$ cat src/rtl/arm_ldm_stm_seq_if.sv
// rtl/arm_ldm_stm_seq_if.sv - instruction, micro-op and writeback bundle for the LDM/STM sequencer
// Ports (slave = sequencer view):
//   in : flush, inst_valid, inst, cond_pass, rn_value, uop_ready
//   out: inst_ready, uop_valid, uop_load, uop_reg, uop_addr, uop_last,
//        wb_we, wb_reg, wb_value, busy
interface arm_ldm_stm_seq_if #(
  parameter int REG_IDX_W = 4,
  parameter int ADDR_W    = 32
);
  logic                 flush;
  logic                 inst_valid;
  logic                 inst_ready;
  logic [31:0]          inst;
  logic                 cond_pass;
  logic [ADDR_W-1:0]    rn_value;
  logic                 uop_valid;
  logic                 uop_ready;
  logic                 uop_load;
  logic [REG_IDX_W-1:0] uop_reg;
  logic [ADDR_W-1:0]    uop_addr;
  logic                 uop_last;
  logic                 wb_we;
  logic [REG_IDX_W-1:0] wb_reg;
  logic [ADDR_W-1:0]    wb_value;
  logic                 busy;

  modport master (
    output flush, inst_valid, inst, cond_pass, rn_value, uop_ready,
    input  inst_ready, uop_valid, uop_load, uop_reg, uop_addr, uop_last,
           wb_we, wb_reg, wb_value, busy
  );

  modport slave (
    input  flush, inst_valid, inst, cond_pass, rn_value, uop_ready,
    output inst_ready, uop_valid, uop_load, uop_reg, uop_addr, uop_last,
           wb_we, wb_reg, wb_value, busy
  );
endinterface

$ cat src/rtl/arm_ldm_stm_seq.sv
// rtl/arm_ldm_stm_seq.sv - expands ARM LDM/STM into per-register micro-ops plus base writeback
// Ports:
//   clk   in  clock, rising edge
//   reset in  synchronous active-high reset
//   bus   slave modport of arm_ldm_stm_seq_if (instruction in, micro-ops and writeback out)
module arm_ldm_stm_seq #(
  parameter int REG_COUNT  = 16,
  parameter int REG_IDX_W  = 4,
  parameter int ADDR_W     = 32,
  parameter int WORD_BYTES = 4
) (
  input  logic              clk,
  input  logic              reset,
  arm_ldm_stm_seq_if.slave  bus
);
  typedef enum logic [1:0] {IDLE, ISSUE, WB} state_t;

  localparam logic [ADDR_W-1:0] STRIDE = ADDR_W'(WORD_BYTES);

  state_t               state, state_nxt;
  logic [REG_COUNT-1:0] list_r;
  logic                 load_r;
  logic                 wb_en_r;
  logic [REG_IDX_W-1:0] rn_r;
  logic [ADDR_W-1:0]    addr_r;
  logic [ADDR_W-1:0]    wb_value_r;

  function automatic logic [REG_IDX_W:0] popcount(input logic [REG_COUNT-1:0] v);
    logic [REG_IDX_W:0] c;
    c = '0;
    for (int i = 0; i < REG_COUNT; i++) c = c + {{REG_IDX_W{1'b0}}, v[i]};
    return c;
  endfunction

  function automatic logic [REG_IDX_W-1:0] lowest(input logic [REG_COUNT-1:0] v);
    logic [REG_IDX_W-1:0] idx;
    idx = '0;
    for (int i = REG_COUNT - 1; i >= 0; i--) if (v[i]) idx = REG_IDX_W'(i);
    return idx;
  endfunction

  // Decode of the instruction presented at the input
  logic [REG_COUNT-1:0] inst_list;
  logic [REG_IDX_W-1:0] inst_rn;
  logic                 f_p, f_u, f_w, f_l;
  logic                 accept, start_seq;
  logic [ADDR_W-1:0]    span, start_addr;

  assign inst_list = bus.inst[REG_COUNT-1:0];
  assign inst_rn   = REG_IDX_W'(bus.inst[19:16]);
  assign f_p       = bus.inst[24];
  assign f_u       = bus.inst[23];
  assign f_w       = bus.inst[21];
  assign f_l       = bus.inst[20];
  assign accept    = bus.inst_valid && (state == IDLE) && !reset;
  // Failed condition, non-LDM/STM or empty list: consumed silently
  assign start_seq = accept && bus.cond_pass && (bus.inst[27:25] == 3'b100) && (|inst_list);
  assign span      = ADDR_W'(popcount(inst_list)) * STRIDE;

  // Transfers always run at ascending addresses; decrement modes start low
  always_comb begin
    start_addr = bus.rn_value;
    case ({f_p, f_u})
      2'b01:   start_addr = bus.rn_value;
      2'b11:   start_addr = bus.rn_value + STRIDE;
      2'b00:   start_addr = bus.rn_value - span + STRIDE;
      default: start_addr = bus.rn_value - span;
    endcase
  end

  logic [REG_COUNT-1:0] list_rest;
  logic                 one_left;
  assign list_rest = list_r & (list_r - REG_COUNT'(1));   // clears lowest set bit
  assign one_left  = (list_r != '0) && (list_rest == '0);

  always_comb begin
    state_nxt      = state;
    bus.inst_ready = (state == IDLE) && !reset;
    bus.uop_valid  = (state == ISSUE);
    bus.uop_last   = (state == ISSUE) && one_left;
    bus.uop_load   = load_r;
    bus.uop_reg    = lowest(list_r);
    bus.uop_addr   = addr_r;
    bus.wb_we      = (state == WB);
    bus.wb_reg     = rn_r;
    bus.wb_value   = wb_value_r;
    bus.busy       = (state != IDLE);
    case (state)
      IDLE:    if (start_seq) state_nxt = ISSUE;
      ISSUE:   if (bus.uop_ready && one_left) state_nxt = wb_en_r ? WB : IDLE;
      WB:      state_nxt = IDLE;
      default: state_nxt = IDLE;
    endcase
    if (bus.flush) state_nxt = IDLE;
  end

  always_ff @(posedge clk) begin
    if (reset) begin
      state      <= IDLE;
      list_r     <= '0;
      load_r     <= 1'b0;
      wb_en_r    <= 1'b0;
      rn_r       <= '0;
      addr_r     <= '0;
      wb_value_r <= '0;
    end else begin
      state <= state_nxt;
      if (bus.flush) begin
        list_r <= '0;
      end else if (start_seq) begin
        list_r     <= inst_list;
        load_r     <= f_l;
        // A load that overwrites Rn makes the loaded value win over writeback
        wb_en_r    <= f_w && !(f_l && inst_list[inst_rn]);
        rn_r       <= inst_rn;
        addr_r     <= start_addr;
        wb_value_r <= f_u ? (bus.rn_value + span) : (bus.rn_value - span);
      end else if (state == ISSUE && bus.uop_ready) begin
        list_r <= list_rest;
        addr_r <= addr_r + STRIDE;
      end
    end
  end
endmodule

$ cat src/flat_wrapper.sv
// flat-port wrapper written by rule: the top's interface ports become plain ports
module arm_ldm_stm_seq_flat 
#(
  parameter int REG_COUNT  = 16,
  parameter int REG_IDX_W  = 4,
  parameter int ADDR_W     = 32,
  parameter int WORD_BYTES = 4
)
  (clk, reset, bus_flush, bus_inst_valid, bus_inst, bus_cond_pass, bus_rn_value, bus_uop_ready, bus_inst_ready, bus_uop_valid, bus_uop_load, bus_uop_reg, bus_uop_addr, bus_uop_last, bus_wb_we, bus_wb_reg, bus_wb_value, bus_busy);
  arm_ldm_stm_seq_if #(.REG_IDX_W(REG_IDX_W), .ADDR_W(ADDR_W)) bus_i ();
  input  logic clk;
  input  logic reset;
  input wire logic [$bits(bus_i.flush)-1:0] bus_flush;
  input wire logic [$bits(bus_i.inst_valid)-1:0] bus_inst_valid;
  input wire logic [$bits(bus_i.inst)-1:0] bus_inst;
  input wire logic [$bits(bus_i.cond_pass)-1:0] bus_cond_pass;
  input wire logic [$bits(bus_i.rn_value)-1:0] bus_rn_value;
  input wire logic [$bits(bus_i.uop_ready)-1:0] bus_uop_ready;
  output wire logic [$bits(bus_i.inst_ready)-1:0] bus_inst_ready;
  output wire logic [$bits(bus_i.uop_valid)-1:0] bus_uop_valid;
  output wire logic [$bits(bus_i.uop_load)-1:0] bus_uop_load;
  output wire logic [$bits(bus_i.uop_reg)-1:0] bus_uop_reg;
  output wire logic [$bits(bus_i.uop_addr)-1:0] bus_uop_addr;
  output wire logic [$bits(bus_i.uop_last)-1:0] bus_uop_last;
  output wire logic [$bits(bus_i.wb_we)-1:0] bus_wb_we;
  output wire logic [$bits(bus_i.wb_reg)-1:0] bus_wb_reg;
  output wire logic [$bits(bus_i.wb_value)-1:0] bus_wb_value;
  output wire logic [$bits(bus_i.busy)-1:0] bus_busy;
  assign bus_i.flush = bus_flush;
  assign bus_i.inst_valid = bus_inst_valid;
  assign bus_i.inst = bus_inst;
  assign bus_i.cond_pass = bus_cond_pass;
  assign bus_i.rn_value = bus_rn_value;
  assign bus_i.uop_ready = bus_uop_ready;
  assign bus_inst_ready = bus_i.inst_ready;
  assign bus_uop_valid = bus_i.uop_valid;
  assign bus_uop_load = bus_i.uop_load;
  assign bus_uop_reg = bus_i.uop_reg;
  assign bus_uop_addr = bus_i.uop_addr;
  assign bus_uop_last = bus_i.uop_last;
  assign bus_wb_we = bus_i.wb_we;
  assign bus_wb_reg = bus_i.wb_reg;
  assign bus_wb_value = bus_i.wb_value;
  assign bus_busy = bus_i.busy;
  arm_ldm_stm_seq #(.REG_COUNT(REG_COUNT), .REG_IDX_W(REG_IDX_W), .ADDR_W(ADDR_W), .WORD_BYTES(WORD_BYTES)) u_core (.clk(clk), .reset(reset), .bus(bus_i));
endmodule
$ cat config.mk
export PLATFORM = ihp-sg13g2
export DESIGN_NAME = arm_ldm_stm_seq_flat
export DESIGN_NICKNAME = d
export VERILOG_FILES = /design/src/rtl/arm_ldm_stm_seq_if.sv /design/src/rtl/arm_ldm_stm_seq.sv /design/src/flat_wrapper.sv
export SDC_FILE = /design/constraint.sdc
export NUM_CORES = 1
export LEC_CHECK = 0
export ABC_AREA = 1
export BUFFER_PORTS_ARGS = -buffer_cell sg13g2_buf_4
export CORE_MARGIN = 20
export CORE_UTILIZATION = 58
export DETAILED_ROUTE_END_ITERATION = 10
export GPL_ROUTABILITY_DRIVEN = 0
export PLACE_DENSITY = 0.82
export SYNTH_ARGS = -nofsm -noshare
export SYNTH_HDL_FRONTEND = slang
export SYNTH_SLANG_ARGS = --single-unit
export TNS_END_PERCENT = 50
$ cat constraint.sdc
create_clock -name clk -period 11.8 [get_ports clk]
set_input_delay 0.59 -clock clk [delete_from_list [all_inputs] [get_ports clk]]
set_output_delay 0.59 -clock clk [all_outputs]
set_load 0.05 [all_outputs]
==> Word-level counts from Yosys, hierarchy flattened <==
Cells that the tools add are included.
{ "totals": {"ff_bits": 88, "output_inout_bits": 78, "wordCells": 91} }
{ "op_classes": {"n_addsub": 21, "n_lt_le_gt_ge": 1, "eq_ne": 7, "n_mux": 28, "bitwise": 2, "n_reduce_logical": 25} }
{ "ops": {"columns": ["cell", "n"], "rows": [
  ["32-bit by 3-bit adder with 32-bit output (second input constant)", 3],
  ["32-bit 2-to-1 mux", 3],
  ["32-bit case mux with 3 select lines", 1],
  ["5-bit by 1-bit adder with 5-bit output", 14],
  ["4-bit 2-to-1 mux", 16],
  ["32-bit by 7-bit adder with 32-bit output", 1],
  ["16-bit 2-to-1 mux", 2],
  ["32-bit by 7-bit subtractor with 32-bit output", 1],
  ["16-bit AND", 1],
  ["16-bit logical NOT", 1],
  ["16-bit nonzero test", 1],
  ["16-bit OR reduction", 1],
  ["16-bit by 1-bit subtractor with 16-bit output (second input constant)", 1],
  ["1-bit logical AND", 12],
  ["2-bit 2-to-1 mux", 3],
  ["2-bit AND reduction", 3],
  ["4-bit by 5-bit < comparator with 1-bit output (second input constant)", 1],
  ["1-bit binary-select mux with 4-bit select", 1],
  ["2-bit by 1-bit == test with 1-bit output (second input constant)", 2],
  ["2-bit == test (second input constant)", 2],
  ["2-bit logical NOT", 2],
  ["2-bit by 1-bit inequality test with 1-bit output (second input constant)", 2],
  ["2-bit case mux with 2 select lines", 1],
  ["2-bit nonzero test", 2],
  ["other kinds (6)", 7]
]} }

==> Logic depth before layout (Yosys ltp) <==
Gate-level depths: netlist (run 1).
{ "depth": {"ltp_word": 19, "ltp_mapped": 53, "mapped_depth_nobuf": 53} }

==> Least setup slack after synthesis (run 1) <==
OpenSTA, ideal clock, no wires.
{ "synth_timing": {"path_type": "input port to flip-flop", "startpoint": "input bus_inst[0]", "endpoint": "register u_core.addr_r[29] (netlist: u_core.bus.uop_addr[29])", "setup_time_ns": 0.121, "t_arrival_ns": 4.182, "required_ns": 11.679, "setup_slack_ns": 7.497, "path_stages": 36, "path_cell_list": "inv_2 nand2_2 nand3_1 nand3_1 nand3_1 a21oi_2 xnor2_1 xor2_1 xnor2_1 xor2_1 xnor2_1 xnor2_1 xnor2_1 xor2_1 nand2_2 o21ai_1 nand2_2 nor2_2 nand2_2 nor2_2 nand2_2 nor2_2 nand2_2 nor2_2 nand2_2 nor2_2 nand4_1 nor3_2 nand3_1 nor3_2 nand2_2 nor2_2 nor2_1 o21ai_1 nand2_2 a21oi_2"} }
{ "synth_between": {"elab_chain_cells": 19, "elab_cells_between_ends": 23, "classes_between": "add/sub (17); mux (2); reduce/logical (4)"} }
{ "synth_rtl": {"columns": ["item", "line_no", "rtl"], "rows": [
  ["from (decl)", "flat_wrapper.sv:15", "input wire logic [$bits(bus_i.inst)-1:0] bus_inst;"],
  ["1-bit by 1-bit adder with 2-bit output", "arm_ldm_stm_seq.sv:31", "for (int i = 0; i < REG_COUNT; i++) c = c + {{REG_IDX_W{1'b0}}, v[i]};"],
  ["5-bit by 1-bit adder with 5-bit output (14 in a row)", "arm_ldm_stm_seq.sv:31", null],
  ["32-bit by 7-bit subtractor with 32-bit output", "arm_ldm_stm_seq.sv:66, arm_ldm_stm_seq.sv:67", null],
  ["32-bit by 3-bit adder with 32-bit output", "arm_ldm_stm_seq.sv:66", "2'b00: start_addr = bus.rn_value - span + STRIDE;"],
  ["32-bit case mux with 3 select lines", "arm_ldm_stm_seq.sv:63", "case ({f_p, f_u})"],
  ["32-bit 2-to-1 mux", "arm_ldm_stm_seq.sv:110", "end else if (start_seq) begin"],
  ["to (signal assigned)", "arm_ldm_stm_seq.sv:116", "addr_r <= start_addr;"],
  ["to (signal assigned)", "arm_ldm_stm_seq.sv:120", "addr_r <= addr_r + STRIDE;"],
  ["to (decl)", "arm_ldm_stm_seq.sv:25", "logic [ADDR_W-1:0] addr_r;"]
]} }
Several ways; a longest one is shown, not always the timed one.
A chain may end at the register's enable or synchronous reset.

==> Worst setup path after layout (run 1) <==
{ "layout_timing": {"startpoint": "input bus_inst[1]", "endpoint": "register u_core.addr_r[29] (netlist: u_core.bus.uop_addr[29])"} }
Same word-level chain as after synthesis.

==> key figures, run 1 <==
CTS
  – Post-CTS Setup Inserts: 0
  – H-tree levels: 4
  – Post-CTS sizing: 0
  – CTS tree: built
  – Clock root cell: buf_8
  – CTS Sinks: ~90
  – Reg clk slew, reported paths: 0.03 ns
  – Hold-fix buffers, CTS: 0
  – Worst-Skew Late Latency: roughly 0.3 ns
  – Clock buffer depth: 2
  – TritonCTS buffer count: 17

Placed design
  – I/O Buffers: between 100 and 150
  – Final HPWL DP: approximately 29000 um

STA
  – Pins over their fanout limit: 1
  – Setup TNS: 0 ns
  – Clock skew: between 0.004 and 0.005 ns
  – Least-Margin Pin Slew: roughly 0.35 ns
  – Final Cycle Share: 0.432
  – Final hold vios: 0
  – RSZ-0062 raised after global routing: false
  – Final-report max-slew violation count: 0
  – Max-slew headroom: 0.861
  – Fmax achieved: ~200 MHz
  – Final setup violation count: 0
  – Worst hold margin: 0.299 ns
  – Min Tclk post-route: slightly above 5 ns

Layout
  – Final nets: 1609
  – Synthesis-to-layout area growth: 22.0%
  – Utilization after layout: 0.729
  – Inserted Diodes: 0
  – Layout cell share with drive strength beyond 1: 0.138

Synthesis
  – Main flop type after synthesis: dfrbpq_1
  – Synth Cell Area: between 10000 and 15000 um2
  – Synth warn: 1
  – Seq/Total Area, Yosys: 0.293
  – Syn Area/Cell: between 10 and 15 um2
  – Cell count after synthesis: 1288
  – Post-synth cell types: 32
  – FF+latch count, synth: 88

Route
  – Post-route DRC: 0
  – Routed WL: about 34000 um
  – Routed Metal4 length: 1280 um
  – Vias per cell: around 5.7
  – Routed WL per cell: roughly 22 um
  – Via count: about 8800
  – Metal2 wire length: ~16000 um
  – TritonRoute pass-1 iters: 4
  – Initial DRC count: ~630
  – Routed wl Metal3: about 17000 um
  – Antenna-violating nets left: 0

Outcome
  – Failing checks: fanout limit
  – Status: complete, but fails checks

Critical path
  – Crit path DAT: 5.28 ns
  – Top Family by Delay on Critical Path: simple AND/OR/NAND/NOR gates
  – CP required: 11.98 ns
  – Flop-to-flop setup slack: just under 8 ns
  – Levels on crit path: 39
  – CP startpoint kind: input port
  – Critical Path Source: bus_inst[1]
  – Crit Path Class: input port to flop
  – Reg-to-reg endpoint: u_core.bus.uop_addr[31]
  – CP peak stage delay: approximately 0.36 ns
  – CP Capture Point: u_core.bus.uop_addr[29]
  – Worst r2r src: u_core.bus.uop_addr[2]
  – Crit path buf inv count: 4
  – Crit path capture type: flop
  – FF-to-FF path depth: 39
  – CP most frequent cell: nand2_2
  – CP max-delay cell: nand4_1
  – Crit Path Max Fanout: 6

Global routing
  – First-pass GRT wire length: around 53000 um
  – Initial antenna violation count: 0
  – Largest net degree at the start of global routing: 17
  – Total gr overflow: 0
  – Total GRT Usage: 0.114
  – Vias in the first global route: between 8000 and 9000

Power
  – Lkg Pwr: roughly 510 nW
  – Total power: ~0.9 mW
  – Power Dens Cells: roughly 50 nW/um2
  – Max VDD drop: 1.26 mV

Floorplan
  – Die area: a little under 40000 um2
  – Rows: 41
  – N_taps: 0
  – Initial core utilization: 0.598
  – Die Span Y: between 150 and 200 um
  – Core ar.: 24600 um2
  – Die width: 199 um
  – Ports: around 150

Run
  – Max Cap Viol: 0

Worst hold path
  – Hold Path Class: flop to flop
layout by cell type (no fill, tap or decap), types with 3 or more instances in the layout:
cell / synthesis / final
nor4_1: 7 / 7
nand4_1: 13 / 13
nor2_2: 11 / 11
a21o_1: 3 / 3
nand2_1: 246 / 246
nor2b_1: 9 / 9
nand3_1: 99 / 99
inv_2: 3 / 3
a221oi_1: 21 / 21
nor2_1: 132 / 132
xor2_1: 7 / 7
nand2_2: 29 / 29
o21ai_1: 108 / 108
dfrbpq_1: 88 / 88
nand2b_1: 25 / 25
a21oi_1: 164 / 164
a21oi_2: 4 / 4
buf_16: 0 / 16
buf_1: 51 / 72
tiehi: 1 / 88
inv_1: 155 / 163
nor3_1: 16 / 16
buf_4: 2 / 142
xnor2_1: 49 / 49
a22oi_1: 13 / 13
nor3_2: 4 / 4
and2_1: 8 / 8
synth_stat cells (4+ instances only):
master,number,area (um2)
nor2b_1,9,81.6
a21oi_1,164,1490
nand2_1,246,1790
a21oi_2,4,58.1
nand2b_1,25,227
buf_1,51,370
xnor2_1,49,711
dfrbpq_1,88,4310
nor2_1,132,958
buf_8,15,354
xor2_1,7,102
inv_1,155,844
and2_1,8,72.6
nand4_1,13,142
o21ai_1,108,980
a221oi_1,21,305
nor2_2,11,120
nand3_1,99,898
nor3_2,4,65.3
nand2_2,29,316
a22oi_1,13,141
nor3_1,16,145
nor4_1,7,76.2
final cells by class:
type                    count  area (um2)
fillers                  1258        6660
tie cells                  88         639
repair buffers            214        2580
inverters                 158         865
flip-flops and latches     88        4310
multi-input cells         972        8770
clock inverters             8        43.5
clock buffers              17         749
tightest hold or removal path, stage by stage, from the launching register on:
cell,delay [ns]
dfrbpq_1,0.18
nand2_1,0.04
a21oi_1,0.05
cell families after synthesis:
logic type / after synthesis / synth area share
other: 1 / 0.000493
DFF: 88 / 0.293
muxes: 1 / 0.00136
xor gates and xnor gates: 56 / 0.0552
and+or+nand+nor: 602 / 0.335
AOI/OAI and AO/OA: 313 / 0.204
buffers and inverters: 227 / 0.111
layer usage:
metal   vias to the layer above  part of all wire  global-route usage
Metal5                        -           0.00029                   0
Metal1                     4715                 -                   -
Metal4                        4             0.038            0.000338
Metal3                      272              0.49               0.199
Metal2                     3843              0.48               0.264
how the worst min path moves through the flow:
stage,slack [ns],depth (start not counted),startpoint,endpoint
after floorplan,0.27,2,u_core.wb_en_r,u_core.state[1]
after global placement,0.29,2,u_core.bus.uop_addr[0],u_core.bus.uop_addr[0]
after detailed placement,0.29,2,u_core.bus.wb_value[0],u_core.bus.wb_value[0]
after CTS,0.30,2,u_core.bus.wb_value[0],u_core.bus.wb_value[0]
after global routing,0.32,2,u_core.bus.wb_value[0],u_core.bus.wb_value[0]
final,0.30,2,u_core.bus.wb_value[0],u_core.bus.wb_value[0]
metrics by stage:
step	worst slack (ns)	cells	area (um2)
6_report	6.70	1545	18000
5_1_grt	6.12	1545	18000
4_1_cts	6.81	1545	18000
3_5_place_dp	6.50	1520	17200
3_3_place_gp	6.66	1520	17200
2_1_floorplan	7.50	1375	15300
where the power goes:
part,internal [mW],total (mW),switching (mW)
combinational,0.0673,0.186,0.119
sequential,0.405,0.406,0.000452
clock,0.205,0.308,0.102
(Power assumes the default switching activity.)
==> run 2, diff against run 1 <==
- CORE_UTILIZATION: 58 -> 54
- PLACE_DENSITY: 0.82 -> 0.8
- clock period: 11.8 -> 4.5 ns (I/O delays scaled with it)
==> run 2 against run 1 <==
Effect of this change: clock-buffer cell count did not move; sequential share of layout area fell by 0.71 points; register-to-register slack got worse by 7.1 ns; clock skew barely moved; via count rose by 3.8%; highest routed layer unchanged; largest cell class unchanged; the run still ends with fanout limit unresolved; flip-flop and latch count did not move.
==> key figures, run 2 (synthesized netlist as in run 1, its figures left out) <==
Outcome
  – Failing checks: fanout limit
  – Status: complete, but fails checks

Layout
  – Inserted Diodes: 0
  – Most common cell after layout, fill and taps aside: nand2_1
  – Synthesis-to-layout area growth: 25.8%
  – Utilization after layout: 0.708
  – Final nets: roughly 1700
  – Layout cell share with drive strength beyond 1: 0.154
  – Post-route non-filler standard cell count: between 1500 and 2000
  – Design area: approximately 19000 um2
  – Most frequent cells in the layout: nand2_1 (229), a21oi_1 (164), inv_1 (163)

STA
  – Final Cycle Share: 0.958
  – Final setup violation count: 0
  – Worst hold margin: between 0.09 and 0.1 ns
  – Least-Margin Pin Slew: 0.299 ns
  – Fmax achieved: approximately 230 MHz
  – Min Tclk post-route: about 4.3 ns
  – Max-slew headroom: 0.881
  – Setup TNS: 0 ns
  – Final WS setup: 0.189 ns
  – Final hold vios: 0
  – Clock skew: a little under 0.005 ns
  – Pins over their fanout limit: 1
  – Final-report max-slew violation count: 0

Placed design
  – DP Worst Slack: -0.114 ns
  – Placed Instances: 1545
  – I/O Buffers: 142
  – Final HPWL DP: between 20000 and 30000 um
  – Post-Place Cell Area: approximately 17000 um2

Route
  – TritonRoute pass-1 iters: 5
  – Antenna-violating nets left: 0
  – Vias per cell: around 5.7
  – Post-route DRC: 0
  – Routed WL per cell: between 20 and 25 um
  – Initial DRC count: 628
  – Via count: between 9000 and 10000
  – Routed WL: between 30000 and 40000 um

Power
  – Power Dens Cells: about 130 nW/um2
  – Max VDD drop: 25.9 mV
  – Lkg Pwr: approximately 570 nW
  – Total power: approximately 2.4 mW

Critical path
  – CP peak stage delay: approximately 0.2 ns
  – CP startpoint kind: input port
  – Crit Path Class: input port to flop
  – Worst r2r src: u_core.bus.uop_addr[2]
  – Crit Path Max Fanout: 6
  – Flop-to-flop setup slack: ~0.63 ns
  – FF-to-FF path depth: 39
  – CP required: ~4.7 ns
  – CP most frequent cell: nand2_2
  – Crit path capture type: flop
  – Crit path DAT: ~4.5 ns
  – CP max-delay cell: xor2_1
  – Reg-to-reg endpoint: u_core.bus.uop_addr[31]

Floorplan
  – N_taps: 0
  – Ports: 148
  – Initial core utilization: 0.563
  – Die width: 205 um
  – Die Span Y: between 200 and 250 um
  – Rows: 42
  – Die area: around 42000 um2
  – Core ar.: around 26000 um2

Worst hold path
  – Hold path depth: 3
  – Hold_sp: bus_inst[20]
  – Hold Path Class: input port to flop
  – Hold path endpoint: u_core.bus.uop_load

CTS
  – Clock buffer depth: 2
  – Reg clk slew, reported paths: approximately 0.03 ns
  – H-tree levels: 4
  – Hold-fix buffers, CTS: 0
  – TritonCTS buffer count: 17
  – Worst-Skew Late Latency: 0.30 ns
  – CTS tree: built
  – Clock root cell: buf_8
  – CTS Sinks: just under 90

Global routing
  – Initial antenna violation count: 0
  – Vias in the first global route: a little under 9000
  – First-pass GRT wire length: 54500 um
  – Largest net degree at the start of global routing: 17
  – Total gr overflow: 0
  – Total GRT Usage: 0.111

Run
  – Max Cap Viol: 0
## run 2: changes by cell type in the layout (fill, tap and decap cells not counted), moves of 4 or more
cell / before / now
buf_2: 0 / 4
nor2_2: 11 / 17
buf_1: 72 / 124
nand2_1: 246 / 229
nand2_2: 29 / 46
nor2_1: 132 / 126
## run 2: worst max path at each step
stage                     start                       to  slack [ns]  cells after the start
global route        bus_inst[1]  u_core.bus.uop_addr[31]       -0.10                     48
finish              bus_inst[1]  u_core.bus.uop_addr[31]        0.19                     45
global placement    bus_inst[1]  u_core.bus.wb_value[31]        0.12                     41
floorplan           bus_inst[0]  u_core.bus.uop_addr[29]        0.56                     36
CTS                 bus_inst[1]  u_core.bus.wb_value[26]        0.17                     47
detailed placement  bus_inst[1]  u_core.bus.wb_value[26]       -0.11                     47
## run 2: metal layers
metal | wire length, um | up-vias | global-route usage
Metal1 | - | 4832 | -
Metal2 | 17100 | 4011 | 0.256
Metal5 | 49 | - | 0
Metal3 | 17300 | 322 | 0.192
Metal4 | 1580 | 8 | 0.00158
## run 2: critical path: cells and delay by family
family	cells	cell delay (ns)
AO/OA/AOI/OAI	2	0.09
XOR/XNOR	5	0.77
buffers and inverters	7	0.62
AND/OR/NAND/NOR	31	2.76
## run 2: final cells by class
type	count	area [um2]
multi-input cells	972	8880
fillers	1409	7630
flip-flops and latches	88	4310
repair buffers	271	3020
inverters	158	865
clock buffers	17	749
tie cells	88	639
clock inverters	8	43.5
## run 2: repair_timing
item | in CTS | in global routing
endpoints found under the setup margin | 0 | 22
setup buffers | 0 | 32
gates resized for setup | 0 | 29
## run 2: report_power, final
group / switching (mW) / total, mW / internal, mW
clock: 0.264 / 0.802 / 0.538
sequential: 0.00130 / 1.06 / 1.06
combinational: 0.345 / 0.551 / 0.206
==> run 3, diff against run 2 <==
- ABC_AREA: 1 -> default
- CORE_UTILIZATION: 54 -> 55
==> run 3 against run 2 <==
Effect of this change: the flow still finishes with violations (fanout limit); non-clock buffer count is 38 lower; global-route usage is 1.5 points higher; wire length is 22% higher; final area is 8.1% higher; clock-buffer cell count stayed put; sequential power hardly changed; setup slack better by 0.16 ns; flip-flop and latch count stayed put; sequential share of layout area is 1.8 points lower; critical path type unchanged; largest power group unchanged.
==> key figures, run 3 <==
CTS
  – Clock root cell: buf_8
  – CTS Sinks: 88
  – Post-CTS Setup Inserts: 0
  – Reg clk slew, reported paths: around 0.03 ns
  – Clock buffer depth: 2
  – Post-CTS sizing: 0
  – CTS tree: built
  – H-tree levels: 4
  – TritonCTS buffer count: 17
  – Worst-Skew Late Latency: roughly 0.30 ns
  – Hold-fix buffers, CTS: 0

Synthesis
  – Compound-Gate Fraction of Synth Area: 0.206
  – Post-synth cell types: 36
  – XOR/XNOR Fraction of Synth Area: 0.0580
  – Mux contribution to synthesized area: 0.0529
  – Synth warn: 1
  – FF+latch count, synth: 88
  – Most area-consuming cells after synthesis: dfrbpq_1 (25%), o21ai_1 (7.6%), a21oi_1 (6.9%)
  – Synth top area share: 0.253
  – Synth Cell Area: 17000 um2
  – Cell count after synthesis: ~1400
  – Most numerous cell in the Yosys netlist: nand2_1
  – Synth area leader: dfrbpq_1
  – Syn Area/Cell: between 10 and 15 um2
  – Largest family of logic cells by synthesized area: simple AND/OR/NAND/NOR gates
  – Top cells by instance count after synthesis: nand2_1 (154), o21ai_1 (143), nor2_1 (137), buf_1 (130), a21oi_1 (129)
  – Main flop type after synthesis: dfrbpq_1
  – Seq/Total Area, Yosys: 0.253
  – Simple-Gate Fraction of Synth Area: 0.346

Route
  – Antenna-violating nets left: 0
  – Routed Metal4 length: around 2300 um
  – Metal2 wire length: 19900 um
  – TritonRoute pass-1 iters: 5
  – Initial DRC count: between 700 and 800
  – Via count: ~11000
  – Post-route DRC: 0
  – Routed WL per cell: approximately 27 um
  – Routed wl Metal3: roughly 21000 um
  – Vias per cell: between 6 and 7
  – Routed WL: between 40000 and 50000 um
  – Top sig layer: Metal5

STA
  – Least-Margin Pin Slew: around 0.69 ns
  – Final setup violation count: 0
  – Final hold vios: 0
  – Clock skew: 0.00974 ns
  – RSZ-0062 raised after global routing: false
  – Pins over their fanout limit: 1
  – Setup TNS: 0 ns
  – Min Tclk post-route: slightly above 4 ns
  – Final Cycle Share: 0.922
  – Worst hold margin: around 0.12 ns
  – Fmax achieved: roughly 240 MHz
  – Final WS setup: 0.353 ns
  – Max-slew headroom: 0.724
  – Final-report max-slew violation count: 0

Critical path
  – Top Family by Delay on Critical Path: compound AO/OA/AOI/OAI gates
  – Crit Path Max Fanout: 8
  – Crit path DAT: 4.27 ns
  – Critical Path Source: bus_inst[8]
  – Crit path capture type: flop
  – CP required: 4.63 ns
  – Critical path cell sequence: buf_4 -> xor2_1 -> xnor2_1 -> xnor2_1 -> xnor2_1 -> o21ai_1 -> nand4_1 -> and4_1 -> o21ai_1 -> a21o_1 -> a221oi_1 -> o21ai_1 -> a22oi_1 -> nor3_2 -> nand3_1 -> or4_1 -> and3_1 -> a221oi_1
  – CP peak stage delay: 0.43 ns
  – FF-to-FF path depth: 17
  – Crit path buf inv count: 1
  – CP startpoint kind: input port
  – Worst r2r src: u_core.bus.uop_addr[4]
  – Levels on crit path: 18
  – CP max-delay cell: o21ai_1
  – Crit Path Class: input port to flop

Global routing
  – Initial antenna violation count: 0
  – First-pass GRT wire length: 67500 um
  – Largest net degree at the start of global routing: 17
  – Total gr overflow: 0
  – Total GRT Usage: 0.125
  – Vias in the first global route: 10200

Power
  – Comb pwr share: 0.295
  – Clock network power share: 0.303
  – Internal: between 1.5 and 2 mW
  – Part of the power in registers: 0.402
  – Max VDD drop: roughly 5 mV
  – Power Dens Cells: between 100 and 150 nW/um2
  – Lkg Pwr: between 700 and 800 nW
  – Net switching power: ~0.76 mW
  – Sw frac: 0.287

Layout
  – Synthesis-to-layout area growth: 17.7%
  – Most common cell after layout, fill and taps aside: nand2_1
  – Utilization after layout: 0.670
  – Most frequent cells in the layout: nand2_1 (154), o21ai_1 (143), buf_4 (142)
  – Layout cell share with drive strength beyond 1: 0.106
  – Inserted Diodes: 0
  – Total of fill cells in the finished design: roughly 1600
  – Final nets: 1673

Outcome
  – Failing checks: fanout limit
  – Status: complete, but fails checks

Floorplan
  – Die width: about 220 um
  – Core ar.: around 30000 um2
  – N_taps: 0
  – Rows: 45
  – Die area: about 47000 um2
  – Ports: ~150
  – Initial core utilization: 0.569
  – Die Span Y: between 200 and 250 um

Worst hold path
  – Hold path depth: 3
  – Hold Path Class: input port to flop
  – Hold_sp: bus_rn_value[0]

Run
  – Max Cap Viol: 0

Placed design
  – I/O Buffers: between 100 and 150
  – Final HPWL DP: between 30000 and 40000 um
  – DP Worst Slack: roughly 0.24 ns
-- run 3: cell types whose count changed in the layout (fill, tap and decap cells not counted), moves of 21 or more --
cell / change
nor3_1: +45
or2_1: +32
a21oi_1: -35
a21o_1: +29
nand2_1: -75
nand4_1: +21
nor4_1: +23
nand2_2: -46
o21ai_1: +35
mux2_1: +38
buf_1: -33
and2_1: +27
nand3_1: -40
inv_1: -106
-- run 3: power by group through the flow --
stage	registers, mW	clock network (mW)	logic, mW
finish	1.07	0.806	0.785
global route	1.07	0.849	0.854
CTS	1.07	0.814	0.770
detailed placement	1.08	0	0.764
global placement	1.08	0	0.749
floorplan	1.09	0	0.591
-- run 3: cells by family (layout without fill, tap and decap cells) --
logic type	after synthesis	in the layout
and+or+nand+nor	660	660
AOI/OAI and AO/OA	354	354
buffers and inverters	195	307
DFF	88	88
xor gates and xnor gates	68	68
muxes	44	44
other	1	88
-- run 3: final timing paths --
check | slack (ns) | endpoint
worst max register to register | 1.55 | u_core.bus.uop_addr[30]
worst min-delay path | 0.12 | u_core.bus.uop_addr[0]
worst min register to register | 0.29 | u_core.state[1]
worst max-delay path | 0.35 | u_core.bus.uop_addr[23]
-- run 3: cell type report --
class	count	area, um2	area share
multi-input cells	1126	11300	0.564
flip-flops and latches	88	4310	0.215
repair buffers	233	2720	0.136
clock buffers	17	749	0.0374
tie cells	88	639	0.0319
inverters	49	267	0.0133
clock inverters	8	43.5	0.00218
-- run 3: through the flow --
stage	total power, mW	instances	cell area [um2]
floorplan	1.68	1497	17600
global placement	1.83	1584	19200
detailed placement	1.85	1584	19200
CTS	2.66	1609	20000
global route	2.77	1609	20000
finish	2.66	1609	20000
-- run 3: routing by layer --
layer,vias up,global-route usage
Metal5,-,0.000760
Metal3,425,0.218
Metal2,4842,0.285
Metal1,5290,-
Metal4,27,0.00268
-- run 3: worst reg2reg max path: stages, from the launching register on --
cell and delay [ns]:
dfrbpq_1 0.23, and4_1 0.24, and4_1 0.26, and4_1 0.25, nand3_1 0.13, nor2_1 0.21
nand3_1 0.18, nor2_1 0.14, and3_1 0.19, and2_1 0.13, and2_1 0.14, and2_1 0.14
a21o_1 0.12, a21oi_1 0.06, nor2_1 0.10, o21ai_1 0.10, nor2_1 0.10, a21o_1 0.12
